**config.mk**
```make
export PLATFORM = asap7
export DESIGN_NAME = dct_block_loader
export DESIGN_NICKNAME = d
export VERILOG_FILES = /design/src/rtl/dct_block_loader.sv
export SDC_FILE = /design/constraint.sdc
export NUM_CORES = 1
export LEC_CHECK = 0
export BUFFER_PORTS_ARGS = -buffer_cell BUFx3_ASAP7_75t_R
export CAP_MARGIN = 20
export CORE_AREA = 1 1 45.6 45.8
export CORNER = BC
export DETAILED_ROUTE_END_ITERATION = 8
export DIE_AREA = 0 0 46.6 46.8
export GPL_TIMING_DRIVEN = 0
export PLACE_DENSITY_LB_ADDON = 0.2
export SYNTH_ARGS = -nofsm -noshare
export SYNTH_HDL_FRONTEND = slang
export SYNTH_SLANG_ARGS = --single-unit
```
**constraint.sdc**
```tcl
# times in ps, capacitances in fF
create_clock -name clk -period 370 [get_ports clk]
set_input_delay 55.5 -clock clk [delete_from_list [all_inputs] [get_ports clk]]
set_output_delay 55.5 -clock clk [all_outputs]
set_load 3 [all_outputs]
```
**src/rtl/dct_block_loader.sv**
```systemverilog
// Ping-pong 8x8 block loader feeding the DCT row stage with 64-bit row vectors.
// Optional macro DCT_LEVEL_SHIFT_EN: emit pixel-128 (bit-7 inversion) instead of raw bytes.
module dct_block_loader #(
    parameter int PIX_W = 8,
    parameter int N     = 8
) (
    input  logic               clk,
    input  logic               rst_n,
    input  logic [PIX_W-1:0]   pix_in,
    input  logic               pix_valid,
    output logic               pix_ready,
    input  logic               dc_mode,
    output logic [N*PIX_W-1:0] row_data,
    output logic               row_valid,
    input  logic               row_ready,
    output logic [2:0]         row_idx,
    output logic               blk_last,
    output logic               control
);

    localparam int DEPTH = N * N;

    logic [PIX_W-1:0] mem [2][DEPTH];

    logic       wr_bank;
    logic       rd_bank;
    logic [5:0] wr_cnt;
    logic [2:0] rd_row;
    logic [1:0] full;
    logic [1:0] full_next;
    logic [1:0] mode;

    logic       accept;
    logic       xfer;
    logic       wr_last;
    logic       rd_last;
    logic [PIX_W-1:0] pix;

    assign pix_ready = rst_n && !full[wr_bank];
    assign accept    = pix_valid && pix_ready;
    assign wr_last   = (wr_cnt == 6'd63);

    assign row_valid = full[rd_bank];
    assign xfer      = row_valid && row_ready;
    assign rd_last   = (rd_row == 3'd7);

    assign row_idx   = rd_row;
    assign blk_last  = row_valid && rd_last;
    assign control   = row_valid ? mode[rd_bank] : 1'b0;

    // Fill and release always hit different banks, so both updates can apply in one cycle.
    always_comb begin
        full_next = full;
        if (accept && wr_last) full_next[wr_bank] = 1'b1;
        if (xfer && rd_last)   full_next[rd_bank] = 1'b0;
    end

    always_ff @(posedge clk) begin
        if (!rst_n) begin
            wr_bank <= 1'b0;
            rd_bank <= 1'b0;
            wr_cnt  <= '0;
            rd_row  <= '0;
            full    <= '0;
            mode    <= '0;
        end else begin
            full <= full_next;
            if (accept) begin
                if (wr_cnt == 6'd0) mode[wr_bank] <= dc_mode;
                wr_cnt <= wr_cnt + 6'd1;
                if (wr_last) wr_bank <= ~wr_bank;
            end
            if (xfer) begin
                rd_row <= rd_row + 3'd1;
                if (rd_last) rd_bank <= ~rd_bank;
            end
        end
    end

    // Storage is deliberately left out of reset; stale bytes are never presented.
    always_ff @(posedge clk) begin
        if (accept) mem[wr_bank][wr_cnt] <= pix_in;
    end

    always_comb begin
        row_data = '0;
        pix      = '0;
        for (int unsigned c = 0; c < N; c++) begin
            pix = mem[rd_bank][{rd_row, 3'(c)}];
`ifdef DCT_LEVEL_SHIFT_EN
            pix[PIX_W-1] = ~pix[PIX_W-1];
`endif
            row_data[(N-1-c)*PIX_W +: PIX_W] = pix;
        end
    end

endmodule

```
==> results by group, run 1 <==
Logic synthesis
  – Prevailing post-synth register cell: DFFHQNx1
  – Largest family of logic cells by synthesized area: compound AO/OA/AOI/OAI gates
  – Sequential area share after synthesis: 40.4%
  – Adder-cell area share of the yosys netlist: 0%
  – Share of synthesized cell area in and, or, nand and nor gates: ~20%
  – Yosys Warn Count: 1
  – Post-synth top area share: approximately two fifths
  – Most frequent cells after synthesis: 1040 x DFFHQNx1, 1030 x AO21x1, 910 x INVx1
  – Cell Area, Synth: 751 µm²
  – Compound-Gate Fraction of Synth Area: between 20% and 30%
  – Distinct cell type count after synthesis: 33
  – Most frequent cell after synthesis: DFFHQNx1
  – Syn nets: 6209
  – Fraction of registers with async set/reset: 0%
  – Area leader, netlist: DFFHQNx1
  – Top cells by area, synth: DFFHQNx1 40%, AO21x1 12%, AND3x1 9.9%
  – Mapped Cells: between 6000 and 7000
  – Avg Inst Size Synth: between 0.1 and 0.15 µm²
  – #FFs+latches synth: ~1000
  – XOR/XNOR Fraction of Synth Area: 0.128%

Clock tree
  – CTS Buffer Depth: 3
  – Clock-pin slew on the worst setup and hold paths: about 15 ps
  – Root buf cell: BUFx16f
  – Clock Sinks: 1040
  – Worst-Skew Late Latency: ~79 ps
  – H-tree Lvls: 2
  – CTS tree: done
  – CTS buffer count: 57

Critical path
  – WS Path Type: reg2out
  – CP top delay family: buffers and inverters
  – Worst R2R Setup Slack: ~84 ps
  – Register-to-Register Path Depth: 7
  – Buffers & Inverters on Critical Path: 5
  – Cells along the critical path: BUFx6f, BUFx12f, BUFx12f, BUFx4f, NAND2x1, OA211x2, AOI211x1, OA21x2, AOI221x1, BUFx3
  – WP data required: approximately 310 ps
  – Critical path capture point type: output pin
  – Setup crit start kind: flop
  – Reg2Reg Capture Point: mem[0][229]$_DFFE_PP_
  – CP dominant cell by count: BUFx12f
  – Crit-path max FO: 10
  – Worst R2R Start: wr_cnt[0]$_SDFFE_PN0P_
  – Worst path slowest cell: DFFHQNx1
  – WP data arrival: around 330 ps
  – Worst path max stage delay: between 30 and 40 ps

Pwr
  – PD cells: 11100 nW/µm²
  – Leakage power: around 600 nW
  – VDD IR max: roughly 6.0 mV

Routing
  – Drt pass-1 iters: 5
  – M4 routed WL: roughly 3.8 mm
  – DR WL M3: between 10 and 15 mm
  – DR iter-0 viols: around 1500
  – Post-route DRC: 0
  – Via-to-Cell Ratio: 8.84
  – Routed len/inst: 4.11 µm
  – M2 WL: around 10 mm
  – Post-route ant nets: 0
  – Total wire length: approximately 28 mm
  – Via count: a little over 60000

GRT
  – Total grt overflow: 0
  – Global-route wire length before repair: between 30 and 40 mm
  – Total GRT Usage: between 10 and 15%
  – Vias in the first global route: 48300
  – Largest net degree at the start of global routing: 24

Floorplanning
  – Initial Util: about 38%
  – Die Area: between 2000 and 2500 µm²
  – Die H: 46.8 µm
  – Core area: roughly 2000 µm²
  – Chip width: 46.6 µm
  – I/O pin cnt: 84
  – FP Rows: around 170

Status
  – Failing checks: negative setup slack
  – Status: complete, but fails checks

Timing
  – Sum Neg Setup Slack: -524 ps
  – Max-Slew Margin vs Limit: roughly 72%
  – Fin crit share: 105%
  – Setup-failing EPs final: between 60 and 70
  – RSZ-0062 raised after global routing: yes
  – Fin Clk Skew: between 8 and 9 ps
  – Final hold vios: 0
  – Post-route worst setup slack: -18.5 ps
  – Max Freq: roughly 2600 MHz
  – Min Tclk post-route: approximately 390 ps
  – Hold WS: between 10 and 15 ps
  – Final Max Slew Viols: 0
  – Worst Tran Pin Value: 88.2 ps

Worst hold path
  – Hold WC Path Type: in2reg
  – Worst hold stages: 3
  – Hold_sp: dc_mode
  – Worst Hold Endpoint: mode[1]$_SDFFE_PN0P_

Placement
  – Routability cong.: 0.652
  – PortBufs: 74
  – Post-DP HPWL: 21.4 mm
  – Post-placement cell count: roughly 6700
  – Pre-CTS setup slack: about 24 ps

Finish
  – Nets: between 6000 and 7000
  – Fin cells: approximately 6800
  – Layout cell share with drive strength beyond 1: between 20% and 30%
  – Post-layout util: 41.2%
  – Diodes inserted: 0
  – Area Growth Syn to Fin: 8.76%

Flow run
  – Max Cap Viol: 0
cells in the final DEF (no fill, tap or decap), drive strengths merged:
cell type / synthesis / layout
XNOR2: 6 / 6
OR4: 8 / 8
AND4: 3 / 3
OAI21: 10 / 10
NAND2: 517 / 517
DFFHQN: 1040 / 1040
AOI221: 65 / 65
AO221: 2 / 2
INV: 912 / 920
AND3: 848 / 848
AO31: 1 / 1
NOR3: 4 / 4
OR5: 6 / 6
OA21: 120 / 120
AOI21: 172 / 172
CKINVDC: 0 / 1
AO21: 1127 / 1127
BUF: 561 / 779
AND2: 38 / 38
OR2: 9 / 9
AND5: 11 / 11
NOR2: 253 / 253
OA211: 353 / 353
AOI211: 126 / 126
OR3: 4 / 4
power breakdown:
group / switching (mW) / leakage [nW] / internal, mW
clock network: 1.64 / 31.9 / 2.48
logic: 0.376 / 407 / 0.226
registers: 0.0415 / 165 / 4.31
total: 2.05 / 604 / 7.02
layout make-up:
type | instances | area [µm²]
clock inverters | 9 | 1.01
fillers | 9999 | 1170
inverters | 912 | 40.0
clock buffers | 92 | 30.9
repair buffers | 128 | 13.1
well taps | 413 | 12.0
plain buffers | 559 | 51.8
flip-flops and latches | 1040 | 303
multi-input cells | 3683 | 365
worst max-delay path by stage:
stage              endpoint  cells past startpoint               startpoint  slack [ps]
2_1_floorplan  row_data[16]                      9  row_idx[1]$_SDFFE_PN0P_         118
3_3_place_gp   row_data[15]                      9                     flop          25
3_5_place_dp   row_data[15]                      9                     flop          24
4_1_cts        row_data[56]                     10                     flop         -13
5_1_grt        row_data[52]                     11                     flop         -24
6_report       row_data[27]                     10                     flop         -19
per-stage QoR:
step	power (mW)	instance area, µm²
floorplan	4.87	751
global placement	5.08	770
detailed placement	5.09	770
CTS	9.05	813
global route	9.18	817
finish	9.07	817
worst reg2reg max path, stage delays in order, from the launching register on:
cell and delay (ps):
DFFHQNx1 47, BUFx2 32, INVx1 29, AND3x1 22, BUFx2 28, BUFx2 44, NAND2x1 49, AO21x1 25
layer usage:
metal | GRT usage [%] | part of all wire [%] | up-vias
M5 | 2.50 | 2.5 | 21
M3 | 29.8 | 48 | 4738
M2 | 33.0 | 36 | 34200
M6 | 0.299 | 0.23 | 8
M1 | - | - | 21000
M7 | 0.0855 | 0.071 | -
M4 | 6.07 | 14 | 475
timing repair:
item	4_1_cts	5_1_grt
pin swaps	14	19
hold endpoints to repair	9	0
setup buffers	17	19
endpoints found under the setup margin	64	64
gates resized for setup	223	43
hold buffers	4	0
cloned	10	4
cell families (layout without fill, tap and decap cells):
group / after synthesis / after routing
XOR/XNOR: 6 / 6
buffers and inverters: 1473 / 1700
flip-flops: 1040 / 1040
AO/OA/AOI/OAI: 1976 / 1976
AND/OR/NAND/NOR: 1701 / 1701
sequential cells by signal, indices dropped and copies added (netlist names), named ones only:
signal   flops
mode         2
full         2
wr_bank      1
mem       1024
rd_bank      1
wr_cnt       6
row_idx      3
Note: power is estimated with default switching activity, not from simulation.
==> run 2: changes to the inputs <==
--- a/config.mk
+++ b/config.mk
@@ -5,7 +5,7 @@
 export SDC_FILE = /design/constraint.sdc
 export NUM_CORES = 1
 export LEC_CHECK = 0
-export BUFFER_PORTS_ARGS = -buffer_cell BUFx3_ASAP7_75t_R
+export BUFFER_PORTS_ARGS = -buffer_cell BUFx2_ASAP7_75t_R
 export CAP_MARGIN = 20
 export CORE_AREA = 1 1 45.6 45.8
 export CORNER = BC
==> constraint.sdc (replaced) <==
# times in ps, capacitances in fF
create_clock -name clk -period 370 [get_ports clk]
set_input_delay 55.5 -clock clk [delete_from_list [all_inputs] [get_ports clk]]
set_output_delay 55.5 -clock clk [all_outputs]
set_load 10 [all_outputs]
==> run 2 against run 1 <==
Against the previous run:
- the run still ends with negative setup slack unresolved
- first-iteration DRC count rose by 4.4%
- critical path depth did not move
- worst setup slack got worse by 6.9 ps
- sequential power barely moved
- die area did not move
- final area barely moved
- sequential share of layout area barely moved
- hold slack improved by 2.8 ps
==> results by group, run 2 (synthesis results as in run 1) <==
Critical path
  – WS Path Type: reg2out (unchanged)
  – Worst path slowest cell: DFFHQNx1 (unchanged)
  – Worst R2R Start: wr_cnt[0]$_SDFFE_PN0P_ (unchanged)
  – Crit-path max FO: 7 (was 10)
  – WP data arrival: 340 ps (was 333 ps)
  – Critical path capture point type: output pin (unchanged)
  – WP data required: 315 ps (about the same)
  – Setup crit start kind: flop (unchanged)
  – Worst path max stage delay: 43 ps (was 40 ps)
  – Register-to-Register Path Depth: 7 (unchanged)
  – Worst R2R Setup Slack: 89 ps (was 84 ps)
  – CP dominant cell by count: BUFx12f (unchanged)
  – Reg2Reg Capture Point: mem[0][224]$_DFFE_PP_ (was mem[0][229]$_DFFE_PP_)
  – Cells along the critical path: BUFx6f, BUFx12f, BUFx12f, BUFx12f, BUFx12f, NOR2x1, AO21x1, AOI21x1, AOI221x1, BUFx3 (was BUFx6f, BUFx12f, BUFx12f, BUFx4f, NAND2x1, OA211x2, AOI211x1, OA21x2, AOI221x1, BUFx3)

Flow run
  – Max Cap Viol: 0 (unchanged)

Finish
  – Fillers: 9978 (was 9999)
  – Nets: 6387 (was 6394)
  – Largest Register: mem (unchanged)
  – Most frequent cells in the layout: 1040 x DFFHQNx1, 1030 x AO21x1, 909 x INVx1 (unchanged)
  – Commonest non-fill, non-tap cell in the layout: DFFHQNx1 (unchanged)
  – Largest register FFs: 1024 (unchanged)
  – Fin cells: 6833 (was 6836)
  – Multi-input gate area: 365 µm² (about the same)
  – Area Growth Syn to Fin: 8.68% (was 8.76%)
  – Diodes inserted: 0 (unchanged)
  – Layout cell share with drive strength beyond 1: 22.7% (was 22.9%)
  – Reg area: 303 µm² (unchanged)
  – Post-Layout Inst Area: 817 µm² (about the same)

Timing
  – Max Freq: 2530 MHz (was 2570 MHz)
  – Sum Neg Setup Slack: -1037 ps (was -524 ps)
  – Hold WS: 14.7 ps (was 11.8 ps)
  – Final Max Slew Viols: 0 (unchanged)
  – Worst Tran Pin Value: 86.9 ps (was 88.2 ps)
  – Final hold vios: 0 (unchanged)
  – Post-route worst setup slack: -25.4 ps (was -18.5 ps)
  – Fin crit share: 107% (was 105%)
  – Fin Clk Skew: 8.43 ps (was 8.93 ps)
  – Min Tclk post-route: 395 ps (was 389 ps)
  – RSZ-0062 raised after global routing: yes (unchanged)
  – Setup-failing EPs final: 64 (unchanged)
  – Max-Slew Margin vs Limit: 72.8% (was 72.5%)

Placement
  – Post-placement cell count: 6683 (unchanged)
  – Routability cong.: 0.649 (was 0.652)
  – PortBufs: 74 (unchanged)
  – Placed instance area: 769 µm² (was 770 µm²)
  – Post-DP HPWL: 21.4 mm (about the same)

Floorplanning
  – Die H: 46.8 µm (unchanged)
  – Die Area: 2180 µm² (unchanged)
  – Core area: 1980 µm² (unchanged)
  – Chip width: 46.6 µm (unchanged)
  – I/O pin cnt: 84 (unchanged)
  – Initial Util: 37.9% (unchanged)
  – FP Rows: 165 (unchanged)

GRT
  – Global-route wire length before repair: 36.6 mm (was 36.7 mm)
  – M3 usage: 30.3% (was 29.8%)
  – Vias in the first global route: 48300 (about the same)
  – Largest net degree at the start of global routing: 26 (was 24)
  – Total GRT Usage: 14.7% (about the same)
  – GRT Max-Usage Layer: M2 (unchanged)
  – M4 usage: 6.24% (was 6.07%)
  – Global Route M2 Usage: 32.9% (was 33.0%)
  – Total grt overflow: 0 (unchanged)

Clock tree
  – Clock Sinks: 1040 (unchanged)
  – CTS tree: done (unchanged)
  – H-tree Lvls: 2 (unchanged)
  – Clock-pin slew on the worst setup and hold paths: 18 ps (was 15 ps)
  – Worst-Skew Late Latency: 79 ps (about the same)
  – CTS buffer count: 56 (was 57)
  – Root buf cell: BUFx16f (unchanged)
  – CTS Buffer Depth: 3 (unchanged)

Routing
  – Via-to-Cell Ratio: 8.79 (was 8.84)
  – Drt pass-1 iters: 5 (unchanged)
  – DR iter-0 viols: 1524 (was 1460)
  – Via count: 60100 (was 60500)
  – Post-route DRC: 0 (unchanged)
  – Total wire length: 28.0 mm (was 28.1 mm)
  – Routed len/inst: 4.10 µm (was 4.11 µm)
  – Post-route ant nets: 0 (unchanged)

Pwr
  – Switching pwr: 2.19 mW (was 2.05 mW)
  – PnR Total Power: 9.28 mW (was 9.07 mW)
  – Int Pwr: 7.09 mW (was 7.02 mW)
  – Switching Share: 23.6% (was 22.6%)
  – Leakage power: 603 nW (was 604 nW)
  – Combinational group share of total power: 7.6% (was 6.6%)
  – Reg power frac: 46.8% (was 47.9%)
  – Clock share of power: 45.6% (was 45.4%)
  – PD cells: 11400 nW/µm² (was 11100 nW/µm²)
  – VDD IR max: 5.66 mV (was 5.95 mV)

Worst hold path
  – Worst hold stages: 3 (unchanged)
  – Worst Hold Endpoint: mode[0]$_SDFFE_PN0P_ (was mode[1]$_SDFFE_PN0P_)
  – Hold_sp: dc_mode (unchanged)
  – Hold WC Path Type: in2reg (unchanged)

Status
  – Failing checks: negative setup slack (unchanged)
  – Status: complete, but fails checks (unchanged)
## run 2: repair_timing
action / CTS / global route
endpoints found under the setup margin: 64 / 64
cloned: 6 / 6
setup buffers: 15 / 18
resized for setup: 268 / 63
endpoints found under the hold margin: 3 / 0
hold buffers: 2 / 0
pin swaps: 13 / 15
## run 2: critical path: cells and delay by family (launching register included)
family	cells	cell delay [ps]
compound gates	3	64
simple gates	1	9
buf+inv	6	115
flops	1	43
## run 2: power by group through the flow
stage               Combinational, mW  Sequential (mW)  Clock, mW
finish                          0.705             4.34       4.23
global route                    0.713             4.34       4.32
CTS                             0.695             4.35       4.21
detailed placement              0.677             4.49          0
global placement                0.675             4.49          0
floorplan                       0.482             4.49          0
## run 2: per-layer routing
metal / part of all wire [%] / up-vias / routed length [µm]
M1: - / 21000 / -
M2: 36 / 34200 / 10100
M3: 49 / 4412 / 13600
M4: 13 / 420 / 3780
M5: 1.9 / 18 / 529
M6: 0.043 / 6 / 12
M7: 0.064 / - / 18
## run 2: worst max-delay path by stage
stage	startpoint	to	slack, ps	depth (start not counted)
after floorplan	row_idx[1]$_SDFFE_PN0P_	row_data[16]	92	9
after global placement	flop	row_data[31]	8	9
after detailed placement	flop	row_data[31]	7	9
after CTS	flop	row_data[16]	-24	10
after global routing	flop	row_data[30]	-33	10
final	flop	row_data[31]	-25	10
## run 2: metrics by stage
step                util (%)  setup slack (ps)
finish                  41.1             -25.4
global route            41.1             -33.5
CTS                     40.9             -23.7
detailed placement      38.7              6.92
global placement        38.7              7.76
floorplan                  -              92.0
## run 2: area by class of cell
cell class                 instances  area share, %
multi-input combinational       3683           44.7
clock inverter                    16          0.164
timing repair buffer             121           1.44
sequential                      1040           37.1
clock buffer                      88           3.86
tap                              413           1.47
inverter                         912           4.90
buffer                           560           6.36
==> run 3: changes to the inputs <==
--- a/config.mk
+++ b/config.mk
@@ -5,12 +5,12 @@
 export SDC_FILE = /design/constraint.sdc
 export NUM_CORES = 1
 export LEC_CHECK = 0
+export ABC_AREA = 1
 export BUFFER_PORTS_ARGS = -buffer_cell BUFx2_ASAP7_75t_R
-export CAP_MARGIN = 20
-export CORE_AREA = 1 1 45.6 45.8
+export CORE_AREA = 1 1 47.8 48
 export CORNER = BC
 export DETAILED_ROUTE_END_ITERATION = 8
-export DIE_AREA = 0 0 46.6 46.8
+export DIE_AREA = 0 0 48.8 49
 export GPL_TIMING_DRIVEN = 0
 export PLACE_DENSITY_LB_ADDON = 0.2
 export SYNTH_ARGS = -nofsm -noshare
==> run 3 against run 2 <==
Against the previous run:
- the run still ends with negative setup slack unresolved
- register-to-register slack worse by 41 ps
- routed wire length is 17% higher
- first-iteration DRC count is 25% lower
- core utilization is 0.084 points higher
- final area is 10% higher
- non-clock buffer count is 25 lower
- area after synthesis is 10% higher
- synthesized cell count is 3.1% higher
- highest routed layer unchanged
==> results by group, run 3 <==
Status
  – Status: complete, but fails checks (unchanged)
  – Failing checks: negative setup slack (unchanged)

Finish
  – Nets: 6592 (was 6387)
  – Largest register FFs: 1024 (unchanged)
  – Most frequent cells in the layout: 1715 x NOR2x1, 1040 x DFFHQNx1, 866 x OA21x2 (was 1040 x DFFHQNx1, 1030 x AO21x1, 909 x INVx1)
  – Commonest non-fill, non-tap cell in the layout: NOR2x1 (was DFFHQNx1)
  – Area Growth Syn to Fin: 8.75% (was 8.68%)
  – Post-Layout Inst Area: 901 µm² (was 817 µm²)
  – Fin cells: 7054 (was 6833)
  – Layout cell share with drive strength beyond 1: 30.7% (was 22.7%)
  – Diodes inserted: 0 (unchanged)
  – Largest Register: mem (unchanged)

Placement
  – Post-placement cell count: 6897 (was 6683)
  – Post-DP HPWL: 24.1 mm (was 21.4 mm)
  – Routability cong.: 0.653 (was 0.649)
  – Pre-CTS setup slack: -38.1 ps (was 6.92 ps)
  – PortBufs: 74 (unchanged)
  – Placed instance area: 846 µm² (was 769 µm²)

Routing
  – Via count: 63000 (was 60100)
  – M4 routed WL: 3.91 mm (was 3.78 mm)
  – Drt pass-1 iters: 4 (was 5)
  – DR iter-0 viols: 1149 (was 1524)
  – Uppermost layer routed: M7 (unchanged)
  – DR WL M3: 15.7 mm (was 13.6 mm)
  – Post-route ant nets: 0 (unchanged)
  – M2 WL: 11.9 mm (was 10.1 mm)
  – Total wire length: 32.7 mm (was 28.0 mm)
  – Post-route DRC: 0 (unchanged)
  – Via-to-Cell Ratio: 8.94 (was 8.79)
  – Routed len/inst: 4.64 µm (was 4.10 µm)

Timing
  – Fin Clk Skew: 7.93 ps (was 8.43 ps)
  – Min Tclk post-route: 403 ps (was 395 ps)
  – Worst Tran Pin Value: 138 ps (was 86.9 ps)
  – Sum Neg Setup Slack: -1171 ps (was -1037 ps)
  – Final Max Slew Viols: 0 (unchanged)
  – Fin crit share: 109% (was 107%)
  – RSZ-0062 raised after global routing: yes (unchanged)
  – Setup-failing EPs final: 62 (was 64)
  – Max Freq: 2480 MHz (was 2530 MHz)
  – Final hold vios: 0 (unchanged)
  – Post-route worst setup slack: -33.0 ps (was -25.4 ps)
  – Max-Slew Margin vs Limit: 56.9% (was 72.8%)

Logic synthesis
  – Prevailing post-synth register cell: DFFHQNx1 (unchanged)
  – Fraction of registers with async set/reset: 0% (unchanged)
  – Most frequent cells after synthesis: 1731 x NOR2x1, 1040 x DFFHQNx1, 866 x OA21x2 (was 1040 x DFFHQNx1, 1030 x AO21x1, 910 x INVx1)
  – #FFs+latches synth: 1040 (unchanged)
  – Area leader, netlist: DFFHQNx1 (unchanged)
  – Cell Area, Synth: 828 µm² (was 751 µm²)
  – Most frequent cell after synthesis: NOR2x1 (was DFFHQNx1)
  – Syn nets: 6403 (was 6209)
  – Yosys Warn Count: 1 (unchanged)
  – Top cells by area, synth: DFFHQNx1 37%, NOR2x1 18%, OA21x2 11% (was DFFHQNx1 40%, AO21x1 12%, AND3x1 9.9%)
  – Avg Inst Size Synth: 0.130 µm² (was 0.121 µm²)
  – Distinct cell type count after synthesis: 27 (was 33)
  – Sequential area share after synthesis: 36.6% (was 40.4%)
  – Post-synth top area share: 36.6% (was 40.4%)
  – Mapped Cells: 6390 (was 6196)

Critical path
  – WS Path Type: reg2out (unchanged)
  – Setup crit start kind: flop (unchanged)
  – Buffers & Inverters on Critical Path: 6 (unchanged)
  – Cells along the critical path: BUFx6f, BUFx12f, INVx8, NAND2x2, BUFx12f, BUFx12f, AO21x1, AOI21x1, NOR2x1, AOI22x1, BUFx6f (was BUFx6f, BUFx12f, BUFx12f, BUFx12f, BUFx12f, NOR2x1, AO21x1, AOI21x1, AOI221x1, BUFx3)
  – Worst path slowest cell: DFFHQNx1 (unchanged)
  – Crit-path max FO: 7 (unchanged)
  – Critical path capture point type: output pin (unchanged)
  – Worst path max stage delay: 39 ps (was 43 ps)
  – CP dominant cell by count: BUFx12f (unchanged)
  – CP top delay family: buffers and inverters (unchanged)
  – WP data arrival: 348 ps (was 340 ps)
  – WP data required: 315 ps (about the same)

Floorplanning
  – Core area: 2180 µm² (was 1980 µm²)
  – I/O pin cnt: 84 (unchanged)
  – Die H: 49 µm (was 46.8 µm)
  – FP Rows: 173 (was 165)
  – Initial Util: 37.9% (about the same)
  – Chip width: 48.8 µm (was 46.6 µm)
  – Die Area: 2390 µm² (was 2180 µm²)

Pwr
  – PD cells: 10100 nW/µm² (was 11400 nW/µm²)
  – Leakage power: 638 nW (was 603 nW)
  – VDD IR max: 5.76 mV (was 5.66 mV)

Clock tree
  – Root buf cell: BUFx16f (unchanged)
  – Clock Sinks: 1040 (unchanged)
  – H-tree Lvls: 2 (unchanged)
  – Worst-Skew Late Latency: 79 ps (about the same)
  – CTS Buffer Depth: 3 (unchanged)
  – CTS buffer count: 58 (was 56)
  – Clock-pin slew on the worst setup and hold paths: 14 ps (was 18 ps)
  – CTS tree: done (unchanged)

GRT
  – Total grt overflow: 0 (unchanged)
  – Global-route wire length before repair: 42.4 mm (was 36.6 mm)
  – Vias in the first global route: 51700 (was 48300)
  – Largest net degree at the start of global routing: 24 (was 26)
  – Total GRT Usage: 15.8% (was 14.7%)

Flow run
  – Max Cap Viol: 0 (unchanged)

Worst hold path
  – Hold WC Path Type: in2reg (unchanged)
run 3: cell count changes after synthesis, sizes merged, moves of 65 or more:
cell | previous run | this run
AND2 | 38 | 171
AND3 | 848 | 19
AO21 | 1127 | 568
AOI21 | 172 | 450
AOI211 | 126 | 0
AOI221 | 65 | 0
INV | 912 | 175
NAND2 | 517 | 263
NOR2 | 253 | 1733
NOR3 | 4 | 145
OA21 | 120 | 866
OA211 | 353 | 0
OAI21 | 10 | 279
run 3: path summary, 6_finish.rpt:
path | from | to | slack (ps) | cells after the start
setup / recovery | row_idx[1]$_SDFFE_PN0P_ | row_data[30] | -33 | 11
hold / removal | pix_valid | wr_cnt[5]$_SDFFE_PN0P_ | 15 | 4
setup reg to reg | wr_bank$_SDFFE_PN0P_ | mem[1][313]$_DFFE_PP_ | 48 | 11
hold reg to reg | mem[1][132]$_DFFE_PP_ | mem[1][132]$_DFFE_PP_ | 36 | 1
run 3: final cells by class:
cell class	count	area [µm²]
fillers	10700	1280
multi-input cells	4648	478
flip-flops and latches	1040	303
plain buffers	526	47.8
clock buffers	95	31.7
repair buffers	130	17.4
well taps	433	12.6
inverters	175	8.94
clock inverters	7	0.948
run 3: logic make-up after synthesis:
family	after synthesis	synth area share (%)
AND/OR/NAND/NOR	2399	28.9
buffers and inverters	702	5.99
AO/OA/AOI/OAI	2249	28.5
flip-flops	1040	36.6
run 3: where the power goes:
group	total (mW)	internal, mW	switching [mW]	leakage (nW)
registers	4.29	4.27	0.0237	132
logic	0.615	0.182	0.433	473
clock network	4.22	2.55	1.67	32.8
run 3: worst register-to-register path, stage by stage, from the launching register on:
cell and delay (ps):
DFFHQNx1 39, BUFx6f 19, INVx4 18, NOR2x2 17
NOR3x2 18, BUFx6f 24, BUFx12f 45, NAND3x2 58
INVx3 16, NAND2x2 24, NOR2x1 21, NOR2x1 10
run 3: layer usage:
layer  vias to the layer above  global-route usage (%)
M5                          23                    3.14
M1                       21400                       -
M4                         441                    6.50
M6                           6                   0.577
M2                       36800                    35.0
M3                        4388                    32.2
M7                           -                  0.0347
run 3: repair_timing:
item / 4_1_cts / 5_1_grt
pin swaps: 111 / 69
hold buffers: 7 / 0
setup buffers: 32 / 3
endpoints found under the setup margin: 64 / 64
endpoints found under the hold margin: 14 / 0
resized for setup: 473 / 34
gates cloned: 14 / 2
run 3: metrics by stage:
| step | util [%] | hold WS, ps | power [mW] |
|---|---|---|---|
| 6_report | 41.2 | 15.1 | 9.13 |
| 5_1_grt | 41.2 | 7.09 | 9.24 |
| 4_1_cts | 41.2 | 0.0933 | 9.11 |
| 3_5_place_dp | 38.7 | 35.5 | 5.01 |
| 3_3_place_gp | 38.7 | 35.2 | 5.01 |
| 2_1_floorplan | - | 34.1 | 4.84 |
